### config.mk
export PLATFORM = asap7
export DESIGN_NAME = inst_mem_loader
export DESIGN_NICKNAME = d
export VERILOG_FILES = /design/src/rtl/inst_mem_loader.sv
export SDC_FILE = /design/constraint.sdc
export NUM_CORES = 1
export LEC_CHECK = 0
export ABC_AREA = 1
export ABC_CLOCK_PERIOD_IN_PS = 575
export BUFFER_PORTS_ARGS = -buffer_cell BUFx2_ASAP7_75t_R
export CORE_AREA = 1.5 1.5 15.6 15.8
export CORNER = TC
export CTS_BUF_LIST = BUFx2_ASAP7_75t_R
export DETAILED_ROUTE_END_ITERATION = 16
export DIE_AREA = 0 0 17.1 17.3
export RECOVER_POWER = 100
export SYNTH_ARGS = -nofsm -noshare
export SYNTH_HDL_FRONTEND = slang
export SYNTH_SLANG_ARGS = --single-unit
### constraint.sdc
# times in ps, capacitances in fF
create_clock -name clk -period 575 [get_ports clk]
set_input_delay 28.75 -clock clk [delete_from_list [all_inputs] [get_ports clk]]
set_output_delay 28.75 -clock clk [all_outputs]
set_load 10 [all_outputs]
### src/rtl/inst_mem_loader.sv
// rtl/inst_mem_loader.sv - byte-stream instruction memory loader with XOR checksum
module inst_mem_loader #(
    parameter int ADDR_W = 7,
    parameter int DEPTH  = 128
) (
    input  logic              clk,
    input  logic              rst_n,
    input  logic              start,
    input  logic              in_valid,
    input  logic [7:0]        in_data,
    output logic              in_ready,
    output logic              mem_we,
    output logic [ADDR_W-1:0] mem_addr,
    output logic [31:0]       mem_wdata,
    output logic              busy,
    output logic              done,
    output logic              err,
    output logic              hold_cpu
);

    typedef enum logic [2:0] {
        S_IDLE, S_LEN_HI, S_LEN_LO, S_WORD, S_CSUM, S_DONE, S_ERR
    } state_t;

    localparam logic [15:0] DEPTH16 = 16'(DEPTH);

    state_t            state_q, state_d;
    logic [15:0]       len_q;
    logic [ADDR_W:0]   cnt_q;
    logic [ADDR_W:0]   cnt_inc;
    logic [1:0]        idx_q;
    logic [23:0]       sh_q;
    logic [7:0]        xor_q;
    logic [15:0]       len_full;
    logic              accept;
    logic              start_ok;

    logic              in_ready_q, busy_q, hold_q, done_q, err_q, mem_we_q;
    logic [ADDR_W-1:0] mem_addr_q;
    logic [31:0]       mem_wdata_q;

    assign accept   = in_valid && in_ready_q;
    assign start_ok = start && (state_q == S_IDLE || state_q == S_DONE || state_q == S_ERR);
    assign cnt_inc  = cnt_q + 1'b1;
    assign len_full = {len_q[15:8], in_data};

    // Status flags are a pure decode of the state being entered, so they land in registers.
    function automatic logic [4:0] flags(input state_t s);
        case (s)
            S_LEN_HI, S_LEN_LO, S_WORD, S_CSUM: flags = 5'b11100;
            S_DONE:                             flags = 5'b00010;
            S_ERR:                              flags = 5'b00101;
            default:                            flags = 5'b00000;
        endcase
    endfunction

    always_comb begin
        state_d = state_q;
        case (state_q)
            S_IDLE, S_DONE, S_ERR: if (start) state_d = S_LEN_HI;
            S_LEN_HI: if (accept) state_d = S_LEN_LO;
            S_LEN_LO: begin
                if (accept) begin
                    if (len_full > DEPTH16)      state_d = S_ERR;
                    else if (len_full == 16'd0)  state_d = S_CSUM;
                    else                         state_d = S_WORD;
                end
            end
            S_WORD: begin
                if (accept && idx_q == 2'd3 && 16'(cnt_inc) == len_q) state_d = S_CSUM;
            end
            S_CSUM: if (accept) state_d = (in_data == xor_q) ? S_DONE : S_ERR;
            default: state_d = S_IDLE;
        endcase
    end

    always_ff @(posedge clk or negedge rst_n) begin
        if (!rst_n) begin
            state_q     <= S_IDLE;
            len_q       <= '0;
            cnt_q       <= '0;
            idx_q       <= '0;
            sh_q        <= '0;
            xor_q       <= '0;
            in_ready_q  <= 1'b0;
            busy_q      <= 1'b0;
            hold_q      <= 1'b0;
            done_q      <= 1'b0;
            err_q       <= 1'b0;
            mem_we_q    <= 1'b0;
            mem_addr_q  <= '0;
            mem_wdata_q <= '0;
        end else begin
            state_q  <= state_d;
            {in_ready_q, busy_q, hold_q, done_q, err_q} <= flags(state_d);
            mem_we_q <= 1'b0;
            if (start_ok) begin
                cnt_q <= '0;
                idx_q <= '0;
                xor_q <= '0;
            end
            if (accept) begin
                xor_q <= xor_q ^ in_data;
                case (state_q)
                    S_LEN_HI: len_q[15:8] <= in_data;
                    S_LEN_LO: len_q[7:0]  <= in_data;
                    S_WORD: begin
                        idx_q <= idx_q + 2'd1;
                        sh_q  <= {sh_q[15:0], in_data};
                        if (idx_q == 2'd3) begin
                            mem_we_q    <= 1'b1;
                            mem_addr_q  <= cnt_q[ADDR_W-1:0];
                            mem_wdata_q <= {sh_q, in_data};
                            cnt_q       <= cnt_inc;
                        end
                    end
                    default: ;
                endcase
            end
        end
    end

    assign in_ready  = in_ready_q;
    assign busy      = busy_q;
    assign hold_cpu  = hold_q;
    assign done      = done_q;
    assign err       = err_q;
    assign mem_we    = mem_we_q;
    assign mem_addr  = mem_addr_q;
    assign mem_wdata = mem_wdata_q;

endmodule

; Word level (Yosys, flattened, before mapping)
; Cells that the tools add are included.
; W data, S select, Z words.
[op_classes]
n_mux = 22
bitwise_logic = 1
addsub = 2
n_eq_ne = 15
magnitude_cmp = 1
n_reduce_logical = 15
[ops]
columns = operator, count
row1 = $mux W8, 6
row2 = $mux W3, 7
row3 = $eq A3 B3 Y1 const B, 6
row4 = $eq A8 B16 Y1, 1
row5 = $gt A16 B8 Y1 const B, 1
row6 = $logic_not A16 Y1, 1
row7 = $pmux W3 S5, 1
row8 = $pmux W5 S3, 1
row9 = $eq A3 B2 Y1 const B, 4
row10 = $add A8 B1 Y8 const B, 1
row11 = $eq A8 B8 Y1, 1
row12 = $mux W2, 4
row13 = $xor A8 B8 Y8, 1
row14 = $eq A3 B1 Y1 const B, 2
row15 = $reduce_and A2 Y1, 3
row16 = $logic_and A1 B1 Y1, 4
row17 = $reduce_or A4 Y1, 1
row18 = $logic_not A3 Y1, 1
row19 = $mux W1, 3
row20 = $reduce_and A3 Y1, 1
row21 = $reduce_or A3 Y1, 1
row22 = $add A2 B1 Y2 const B, 1
row23 = $eq A2 B2 Y1 const B, 1
row24 = $logic_or A1 B1 Y1, 2
row25 = $reduce_bool A2 Y1, 1
[word_totals]
ff_bits = 106

; Logic depth before layout (Yosys ltp)
; Gate-level depths: netlist of the first run.
[logic_depth]
word_depth = 8
depth_mapped = 13

; Least setup slack after synthesis of the first run
; Ideal clock, no wire load.
[synth_timing]
path_kind = register -> register
from = register cnt_q[2]
to = register hold_q, in the netlist hold_cpu
required_ps = 546.8
t_arrival_ps = 305.6
slack_ps = 241.2
stages_incl_launch_ff = 13
path_cell_list = DFFASRHQNx1 > INVx2 > NAND3x2 > NOR2x2 > NAND2x2 > NOR2x1 > OAI21x1 > NAND2x1 > NOR2x1 > NAND2x1 > OAI21x1 > NAND2x2 > OAI21x1
[synth_between]
elab_chain_cells = 8
[synth_rtl]
columns = element, line
row1 = start: declaration, 29  ; logic [ADDR_W:0] cnt_q;
row2 = start signal: assignment, 114  ; cnt_q <= cnt_inc;
row3 = $add A8 B1 Y8 *, 44  ; assign cnt_inc = cnt_q + 1'b1;
row4 = $eq A8 B16 Y1 *, 70  ; if (accept && idx_q == 2'd3 && 16'(cnt_inc) == len_q) state_d = S_CSUM;
row5 = $logic_and A1 B1 Y1 *, 70
row6 = $mux W3 *, 70
row7 = $pmux W3 S5 *, 59  ; case (state_q)
row8 = via state_d[2], 27  ; state_t state_q, state_d;
row9 = $eq A3 B1 Y1 (tied with other cells), 49  ; case (s)
row10 = $reduce_or A4 Y1, 49
row11 = $pmux W5 S3 *, 49
row12 = end signal: assignment, 95  ; {in_ready_q, busy_q, hold_q, done_q, err_q} <= flags(state_d);
row13 = end: declaration, 38  ; logic in_ready_q, busy_q, hold_q, done_q, err_q, mem_we_q;
; The timed path passes the listed nets; every way through them passes the cells marked *.
; A chain may end at the register's enable or synchronous reset.

==> results of run 1 <==
where the power goes:
part           switching, uW  internal (uW)  leakage [uW]
registers               45.0            255        0.0164
logic                    184            120        0.0397
clock network           78.5           24.8       0.00141
tightest hold or removal path, cell delays in order:
cell	delay, ps
BUFx2	15
BUFx2	24
AND3x1	19
AO21x1	18
through the flow:
step	hold slack, ps	power [uW]	util [%]
2_1_floorplan	7.59	569	-
3_3_place_gp	58.5	604	44.5
3_5_place_dp	59.9	609	44.5
4_1_cts	0.585	712	46.3
5_1_grt	0.327	736	46.3
6_report	5.67	707	46.3
worst paths after layout:
| kind | depth (start not counted) | endpoint | slack (ps) | startpoint |
|---|---|---|---|---|
| max | 7 | cnt_q[3] | 138 | busy |
| min | 4 | mem_wdata[0] | 6 | in_data[0] |
| max reg2reg | 7 | cnt_q[3] | 138 | busy |
| min reg2reg | 1 | mem_addr[0] | 59 | mem_addr[0] |
| max in group asynchronous | 4 | sh_q[22] | 353 | rst_n |
| min in group asynchronous | 3 | len_q[5] | 34 | rst_n |
cells in the mapped netlist, drive strengths merged:
| master | count | area share, % |
|---|---|---|
| OAI21 | 15 | 2.2 |
| INV | 108 | 6.2 |
| AOI211 | 2 | 0.45 |
| XOR2 | 14 | 2.9 |
| AO32 | 15 | 2.2 |
| NOR3 | 5 | 1.2 |
| AO21 | 82 | 9.2 |
| NAND3 | 9 | 2.2 |
| AND4 | 3 | 0.39 |
| OA21 | 2 | 0.26 |
| TIEHI | 1 | 0.056 |
| NOR2 | 72 | 8.5 |
| DFFASRHQN | 105 | 51 |
| AND2 | 8 | 0.90 |
| AND3 | 41 | 4.6 |
| BUF | 25 | 2.7 |
| OA211 | 1 | 0.15 |
| NAND2 | 24 | 3.0 |
| OR3 | 3 | 0.34 |
| AOI21 | 10 | 1.5 |
metal layers:
metal,part of all wire [%],routed length [um],vias to the layer above,GRT usage [%]
M1,-,-,1961,-
M2,42,638,2876,15.2
M3,48,723,256,12.3
M4,7.6,116,41,1.69
M5,2.7,41,0,2.00
M6,0,0,0,0
M7,0,0,-,0
kinds of logic after synthesis:
logic type	count (synthesis)
xor+xnor	14
simple gates	165
flops	105
buf+inv	133
other cells	1
compound gates	127
flip-flops by register name, summed over array words and instances, names as in the netlist:
register / count
xor_q: 8
idx_q: 2
busy: 1
hold_cpu: 1
len_q: 16
mem_we: 1
err: 1
done: 1
mem_addr: 7
state_q: 3
mem_wdata: 32
sh_q: 24
cnt_q: 8
layout by cell type, fill, tap and decap left out, types with 10 or more instances in the layout:
| cell | synthesis | layout |
|---|---|---|
| AOI21x1 | 10 | 10 |
| NOR2x1 | 67 | 67 |
| DFFASRHQNx1 | 105 | 105 |
| AO32x1 | 15 | 15 |
| AND3x1 | 41 | 41 |
| OAI21x1 | 15 | 15 |
| AO21x1 | 82 | 82 |
| BUFx2 | 21 | 91 |
| INVx1 | 104 | 104 |
| TIEHIx1 | 1 | 105 |
| XOR2x2 | 13 | 13 |
| NAND2x1 | 20 | 21 |
layout make-up:
type,count,area share [%]
sequential,105,43.6
multi-input combinational,306,34.1
timing repair buffer,81,6.47
inverter,108,5.24
tie,105,5.04
tap,104,3.32
clock inverter,6,1.36
clock buffer,10,0.799
==> results_dict.tcl, run 1 <==
set metrics [dict create \
    status "completed" \
    fin_crit_ps 437 \
    fin_area_sq_um 91.2 \
    clock-sinks 105 \
    dpl_cell_area_sq_um 87.7 \
    routed_wl_mm 1.52 \
    fillers 1051 \
    rsz0062_at_grt "false" \
    ir_worst_vdd_mv 2.03 \
    cp_top_family "simple AND/OR/NAND/NOR gates" \
    die_area_sq_um 296 \
    multi_input_area_sq_um 31.1 \
    synth_comb_area_leader "simple AND/OR/NAND/NOR gates" \
    fin_ws_ps 138 \
    synth_cells 545 \
    dr_total_vias 5134 \
    synth_cell_types 31 \
    die_w_um 17.1 \
    synth_compound_area_share_pct 16.0 \
    final_nets 728 \
    grt_max_degree 59 \
    gp_congestion 0.518 \
    wl_per_cell_um 1.84 \
    synth_adder_area_share_pct 0 \
    synth-seq-cells 105 \
    pre_cts_ws_ps 173 \
    hold_violations 0 \
    track_usage_pct 6.38 \
    crit_arrival_ps 493 \
    p_leak_uw 0.0575 \
    power.density_nw_per_um2 7750 \
    path_class "reg2reg" \
    maxCapViolations 0 \
    cp_max_fo 48 \
    relSlewSlack_pct 12.2 \
    overflow 0 \
    cpMostUsedCell "AND2x2" \
    insertion_delay_ps 76 \
    dp_hpwl_mm 1.05 \
    syn_area_sq_um 78.0 \
    synth_xor_xnor_area_share_pct 2.90 \
    cts_buffer_depth 2 \
    grt_pass1_wl_mm 2.47 \
    final-seq-area_sq_um 39.8 \
    max_stage_delay_ps 73 \
    rows 52 \
    area_delta_synth_final_pct 17.0 \
    worstMarginPinSlew_ps 281 \
    dr.first_iter.drc_count 122 \
    fin_skew_ps 7.98 \
    synth_area_per_cell_sq_um 0.143 \
    critPathLaunchType "flop" \
    critical_path.cell_chain "INVx1 > NAND2x1 > NOR2x2 > AND2x2 > INVx2 > AND2x2 > AO32x1" \
    initial_utilization_pct 39.6 \
    placedCellCount 786 \
    synthSimpleGateAreaFrac_pct 21.1 \
    core_area_sq_um 197 \
    crit_slowest_cell "INVx2" \
    cts_resized 0 \
    cts_root_buf "BUFx2" \
    setup_viol 0 \
    clock.fmax_mhz 2290 \
    htreeDepth 3 \
    post-route-period-util_pct 76.0 \
    crit_path_end_kind "flop" \
    clkTransAtPathRegs_ps 53 \
    drv_slew 0 \
    drc_errors 0 \
    fin_setup_tns_ps 0 \
    cts_tree "built" \
    drive_above_1_share_pct 18.9 \
    numCtsBuffers 9 \
    ant_nets 0 \
    grt_pass1_vias 4832 \
    cts_setup_buffers 0 \
    n_antenna_cell 0 \
    hold_class "in2reg" \
    synth_warnings 1 \
    ioPinCount 57 \
    hold_buffers 21 \
    io_buffers 56 \
    yosysSeqAreaShare_pct 51.0 \
    layoutNonFillerInstCount 825 \
    dr.pass1.iters 4 \
    dieHeight_um 17.3 \
    worstPathRequired_ps 631 \
    viasPerCell 6.22 \
    cp.buffers_inverters 2 \
]
Power figures use the tool's default switching activity.
==> inputs of run 2 (changes only) <==
Settings changed: ABC_AREA 1 to 0, ABC_CLOCK_PERIOD_IN_PS 575 to 460, CORE_AREA 1.5 1.5 15.6 15.8 to 1.5 1.5 15.4 15.6, DIE_AREA 0 0 17.1 17.3 to 0 0 16.9 17.1.
Clock period 575 ps to 460 ps, I/O delays scaled along.
==> run 2 against run 1 <==
Count of clock-buffer cells in the layout shrank 1. Sequential cell count unchanged. Worst hold slack gained 9.6 ps. Core utilization up 0.077 points. Die area is 2.3% lower. Final cell count shrank 6.4%. Critical path type unchanged. Critical path depth down 1. Combinational power increased by 32%.
==> results_dict.tcl, run 2 <==
set metrics [dict create \
    status "completed" \
    overflow 0 \
    insertion_delay_ps 75 \
    reg2reg_slack_ps 67 \
    final_common_cell "BUFx2" \
    clock-sinks 105 \
    m2Wirelength_um 610 \
    cts_root_buf "BUFx2" \
    ioPinCount 57 \
    n_antenna_cell 0 \
    wl_m4_um 100 \
    dieHeight_um 17.1 \
    critical_path.cell_chain "INVx2 > OR5x1 > OR3x1 > INVx4 > BUFx2 > OA21x2" \
    dr.first_iter.drc_count 123 \
    min_to "xor_q[7]" \
    path_class "reg2reg" \
    wl_per_cell_um 1.85 \
    grt_pass1_wl_mm 2.27 \
    power.density_nw_per_um2 10800 \
    dr_total_vias 4784 \
    final_util_pct 46.3 \
    synth_top_area_share_pct 52.9 \
    crit_path_end_kind "flop" \
    ys_dominant_reg_cell "DFFASRHQNx1" \
    r2r-end "mem_wdata[8]" \
    worstMarginPinSlew_ps 307 \
    yosysSeqAreaShare_pct 52.9 \
    min_from "in_data[7]" \
    rsz0062_at_grt "false" \
    clock.fmax_mhz 2540 \
    fin_setup_tns_ps 0 \
    cts_tree "built" \
    synth_area_per_cell_sq_um 0.155 \
    hold_violations 0 \
    multi_input_area_sq_um 29.9 \
    cp_max_fo 47 \
    syn_area_sq_um 75.3 \
    critPathLaunchType "flop" \
    numCtsBuffers 9 \
    io_buffers 56 \
    final_nets 677 \
    die_area_sq_um 289 \
    fin_crit_ps 393 \
    maxCapViolations 0 \
    p_leak_uw 0.0554 \
    largest_register_ffs 32 \
    synth_common_cells "DFFASRHQNx1 (105), INVx1 (54), AO21x1 (42), OA21x2 (42), NAND2x1 (40)" \
    synth_cell_types 33 \
    ant_nets 0 \
    hold_path_depth 5 \
    htreeDepth 3 \
    netlist_top_cells_area "DFFASRHQNx1 (53%), OA21x2 (5.7%), AO21x1 (4.9%)" \
    rows 51 \
    grt_max_degree 62 \
    post-route-period-util_pct 85.5 \
    die_w_um 16.9 \
    route.m3.wl_um 687 \
    track_usage_pct 6.06 \
    crit_arrival_ps 450 \
    ir_worst_vdd_mv 2.24 \
    rr_worst_depth 6 \
    final-seq-area_sq_um 39.8 \
    fillers 992 \
    drive_above_1_share_pct 32.7 \
    routed_wl_mm 1.43 \
    cts_resized 0 \
    dp_hpwl_um 957 \
    hold_class "in2reg" \
    r2r_start "state_q[2]" \
    grt_pass1_vias 4245 \
    worstPathRequired_ps 517 \
    clkTransAtPathRegs_ps 53 \
    cts_buffer_depth 2 \
    final_cell_mix "BUFx2 (106), DFFASRHQNx1 (105), TIEHIx1 (105)" \
    initial_utilization_pct 39.4 \
    crit_slowest_cell "DFFASRHQNx1" \
    synth_warnings 1 \
    fin_skew_ps 9.16 \
    gp_congestion 0.575 \
    setup_viol 0 \
    yosysMostFrequentCell "DFFASRHQNx1" \
    synth_cells 486 \
    area_delta_synth_final_pct 17.7 \
    synth_top_area_cell "DFFASRHQNx1" \
    viasPerCell 6.20 \
    relSlewSlack_pct 3.93 \
    dr.pass1.iters 4 \
    synth-seq-cells 105 \
    ys_async_sr_fraction_pct 100 \
    drc_errors 0 \
    drv_slew 0 \
    max_stage_delay_ps 96 \
    core_area_sq_um 191 \
]
==> run 2: metrics by stage <==
stage	total power (uW)	instance area, sq um	hold WS, ps	worst slack, ps	cells
final	960	88.6	15.3	66.9	772
after global routing	996	88.6	8.98	53.6	772
after CTS	965	88.5	1.29	105	768
after detailed placement	835	84.9	58.9	111	723
after global placement	831	84.9	58.1	113	723
after floorplan	787	79.8	1.84	125	590
==> run 2: worst max path at each step <==
| stage | slack, ps | to | from |
|---|---|---|---|
| global route | 54 | mem_wdata[9] | state_q[2] |
| finish | 67 | mem_wdata[8] | state_q[2] |
| CTS | 105 | busy | cnt_q[0] |
| global placement | 113 | busy | cnt_q[0] |
| floorplan | 125 | busy | busy |
| detailed placement | 111 | busy | cnt_q[0] |
==> run 2: power by group <==
part           internal (uW)  switching [uW]  total [uW]  leakage (uW)
combinational            201             201         402        0.0357
clock                   28.7            97.5         126       0.00140
sequential               348            84.2         432        0.0184
==> run 2: layout make-up <==
class	count	area share, %
sequential	105	44.9
multi-input combinational	288	33.8
timing repair buffer	98	8.08
tie	105	5.19
tap	102	3.36
inverter	58	2.95
clock inverter	7	0.971
clock buffer	9	0.741
==> run 2: layer usage <==
layer / share of wire [%] / track usage, %
M5: 2.3 / 1.53
M2: 43 / 15.2
M4: 7.0 / 1.82
M3: 48 / 11.3
M6: 0 / 0
M7: 0 / 0
==> run 2: kinds of logic (layout without fill, tap and decap cells) <==
kind of cell | Yosys count | count (layout) | share of synthesized area, %
xor gates and xnor gates | 23 | 23 | 4.94
other | 1 | 105 | 0.0581
AOI/OAI and AO/OA | 129 | 129 | 18.2
DFF | 105 | 105 | 52.9
buffers and inverters | 92 | 172 | 7.30
adders and majority gates | 1 | 1 | 0.174
and+or+nand+nor | 135 | 135 | 16.5
==> run 2: repair_timing <==
action / in CTS / in global routing
endpoints found under the hold margin: 111 / 8
hold buffers: 29 / 4
setup buffers: 0 / 0
==> run 2: worst max-delay path, delay by kind of cell, from the launching register on <==
kind	cells	cell delay, ps
buf+inv	3	136
flops	1	96
simple gates	2	89
compound gates	1	41
==> inputs of run 3 (changes only) <==
Settings changed: RECOVER_POWER 100 to default.
==> run 3 against run 2 <==
Cell area grew 0.23%. Worst setup slack gained 34 ps. Non-clock buffer count is the same. Critical path type unchanged. Critical endpoint is now cnt_q[1]. Largest cell class unchanged. Highest routed layer unchanged.
==> results_dict.tcl, run 3 (synthesis results as in run 2) <==
set metrics [dict create \
    pre_cts_ws_ps 111 \
    clkTransAtPathRegs_ps 52 \
    initial_utilization_pct 39.4 \
    fin_skew_ps 9.06 \
    io_buffers 56 \
    worstMarginPinSlew_ps 237 \
    hold_class "in2async" \
    htreeDepth 3 \
    cts_setup_buffers 0 \
    grt_pass1_vias 4245 \
    gp_congestion 0.575 \
    viasPerCell 6.23 \
    final_cell_mix "DFFASRHQNx1 (105), TIEHIx1 (105), BUFx2 (97)" \
    clkPwrFrac_pct 13.1 \
    dr.first_iter.drc_count 140 \
    cts_tree "built" \
    placedCellCount 723 \
    ant_nets 0 \
    p_sw_share_pct 39.8 \
    power.total_uw 961 \
    p_leak_uw 0.0562 \
    n_antenna_cell 0 \
    rsz0062_at_grt "false" \
    cts_root_buf "BUFx2" \
    cts_buffer_depth 2 \
    ioPinCount 57 \
    core_area_sq_um 191 \
    cp_max_fo 47 \
    drc_errors 0 \
    drv_slew 0 \
    grt_max_degree 62 \
    numCtsBuffers 9 \
    status "completed" \
    fin_ws_ps 101 \
    dp_hpwl_um 957 \
    fin_setup_tns_ps 0 \
    largest_register_ffs 32 \
    crit_arrival_ps 417 \
    intPower_uw 578 \
    drive_above_1_share_pct 32.8 \
    layoutNonFillerInstCount 772 \
    final_nets 677 \
    clock.fmax_mhz 2790 \
    overflow 0 \
    critPathLaunchType "flop" \
    clock-sinks 105 \
    p_sw_uw 383 \
    post-route-period-util_pct 78.0 \
    maxCapViolations 0 \
    worstPathRequired_ps 518 \
    die_area_sq_um 289 \
    wl_per_cell_um 1.85 \
    p_seq_share_pct 44.9 \
    grt_pass1_wl_mm 2.27 \
    rows 51 \
    power_frac_comb_pct 41.9 \
    dr.pass1.iters 4 \
    dieHeight_um 17.1 \
    insertion_delay_ps 75 \
    die_w_um 16.9 \
    ir_worst_vdd_mv 2.24 \
    cts_resized 0 \
    crit_path_end_kind "flop" \
    routed_wl_mm 1.43 \
    relSlewSlack_pct 25.8 \
    setup_viol 0 \
    path_class "reg2reg" \
    hold_violations 0 \
    fin_crit_ps 359 \
    dr_total_vias 4807 \
    area_delta_synth_final_pct 18.0 \
    final_util_pct 46.5 \
    track_usage_pct 6.06 \
    power.density_nw_per_um2 10800 \
]
-- run 3: cell count changes in the layout (fill, tap and decap cells not counted) --
cell    previous run  this run
BUFx2            106        97
BUFx3              1         9
BUFx6f             0         1
INVx1             55        54
INVx2              2         3
-- run 3: path summary, 6_finish.rpt --
| check | end | from | slack, ps | cells past startpoint |
|---|---|---|---|---|
| worst max-delay path | cnt_q[1] | state_q[2] | 101 | 7 |
| worst max register to register | cnt_q[1] | state_q[2] | 101 | 7 |
| worst min register to register | sh_q[17] | sh_q[9] | 55 | 1 |
| max in group asynchronous | sh_q[21] | rst_n | 346 | 5 |
| min in group clk | xor_q[7] | in_data[7] | 15 | 5 |
| worst min-delay path | sh_q[0] | rst_n | 9 | 4 |
-- run 3: worst max-delay path, stage by stage (launching register included) --
cell and delay, ps:
DFFASRHQNx1 96, INVx2 17, OR5x1 48, OR3x1 42, INVx4 42, AND2x2 42, OA21x2 23, AO21x1 15
-- run 3: cell type report --
cell class                 count  area (sq um)
clock buffer                   9         0.656
clock inverter                 7         0.860
fill                         991           102
inverter                      58          2.62
multi-input combinational    288          29.9
sequential                   105          39.8
tap                          102          2.97
tie                          105          4.59
timing repair buffer          98          7.35
-- run 3: power by group through the flow --
stage	clock network, uW	logic (uW)	registers, uW
2_1_floorplan	0	366	421
3_3_place_gp	0	389	442
3_5_place_dp	0	393	442
4_1_cts	129	403	433
5_1_grt	136	421	440
6_report	126	403	432
-- run 3: what timing repair did --
action                                  CTS  global route
endpoints found under the hold margin   111             8
hold buffers                             29             4
endpoints found under the setup margin    0             0
-- run 3: per-layer routing --
metal / wire, um / track usage, %
M2: 612 / 15.2
M6: 0 / 0
M4: 101 / 1.82
M3: 684 / 11.3
M7: 0 / 0
M5: 32 / 1.53
-- run 3: metrics by stage --
stage                     instance area, sq um  hold slack (ps)
after CTS                                 88.5             1.29
after floorplan                           79.8             1.84
after global routing                      88.8             8.98
final                                     88.8             9.37
after global placement                    84.9             58.1
after detailed placement                  84.9             58.9
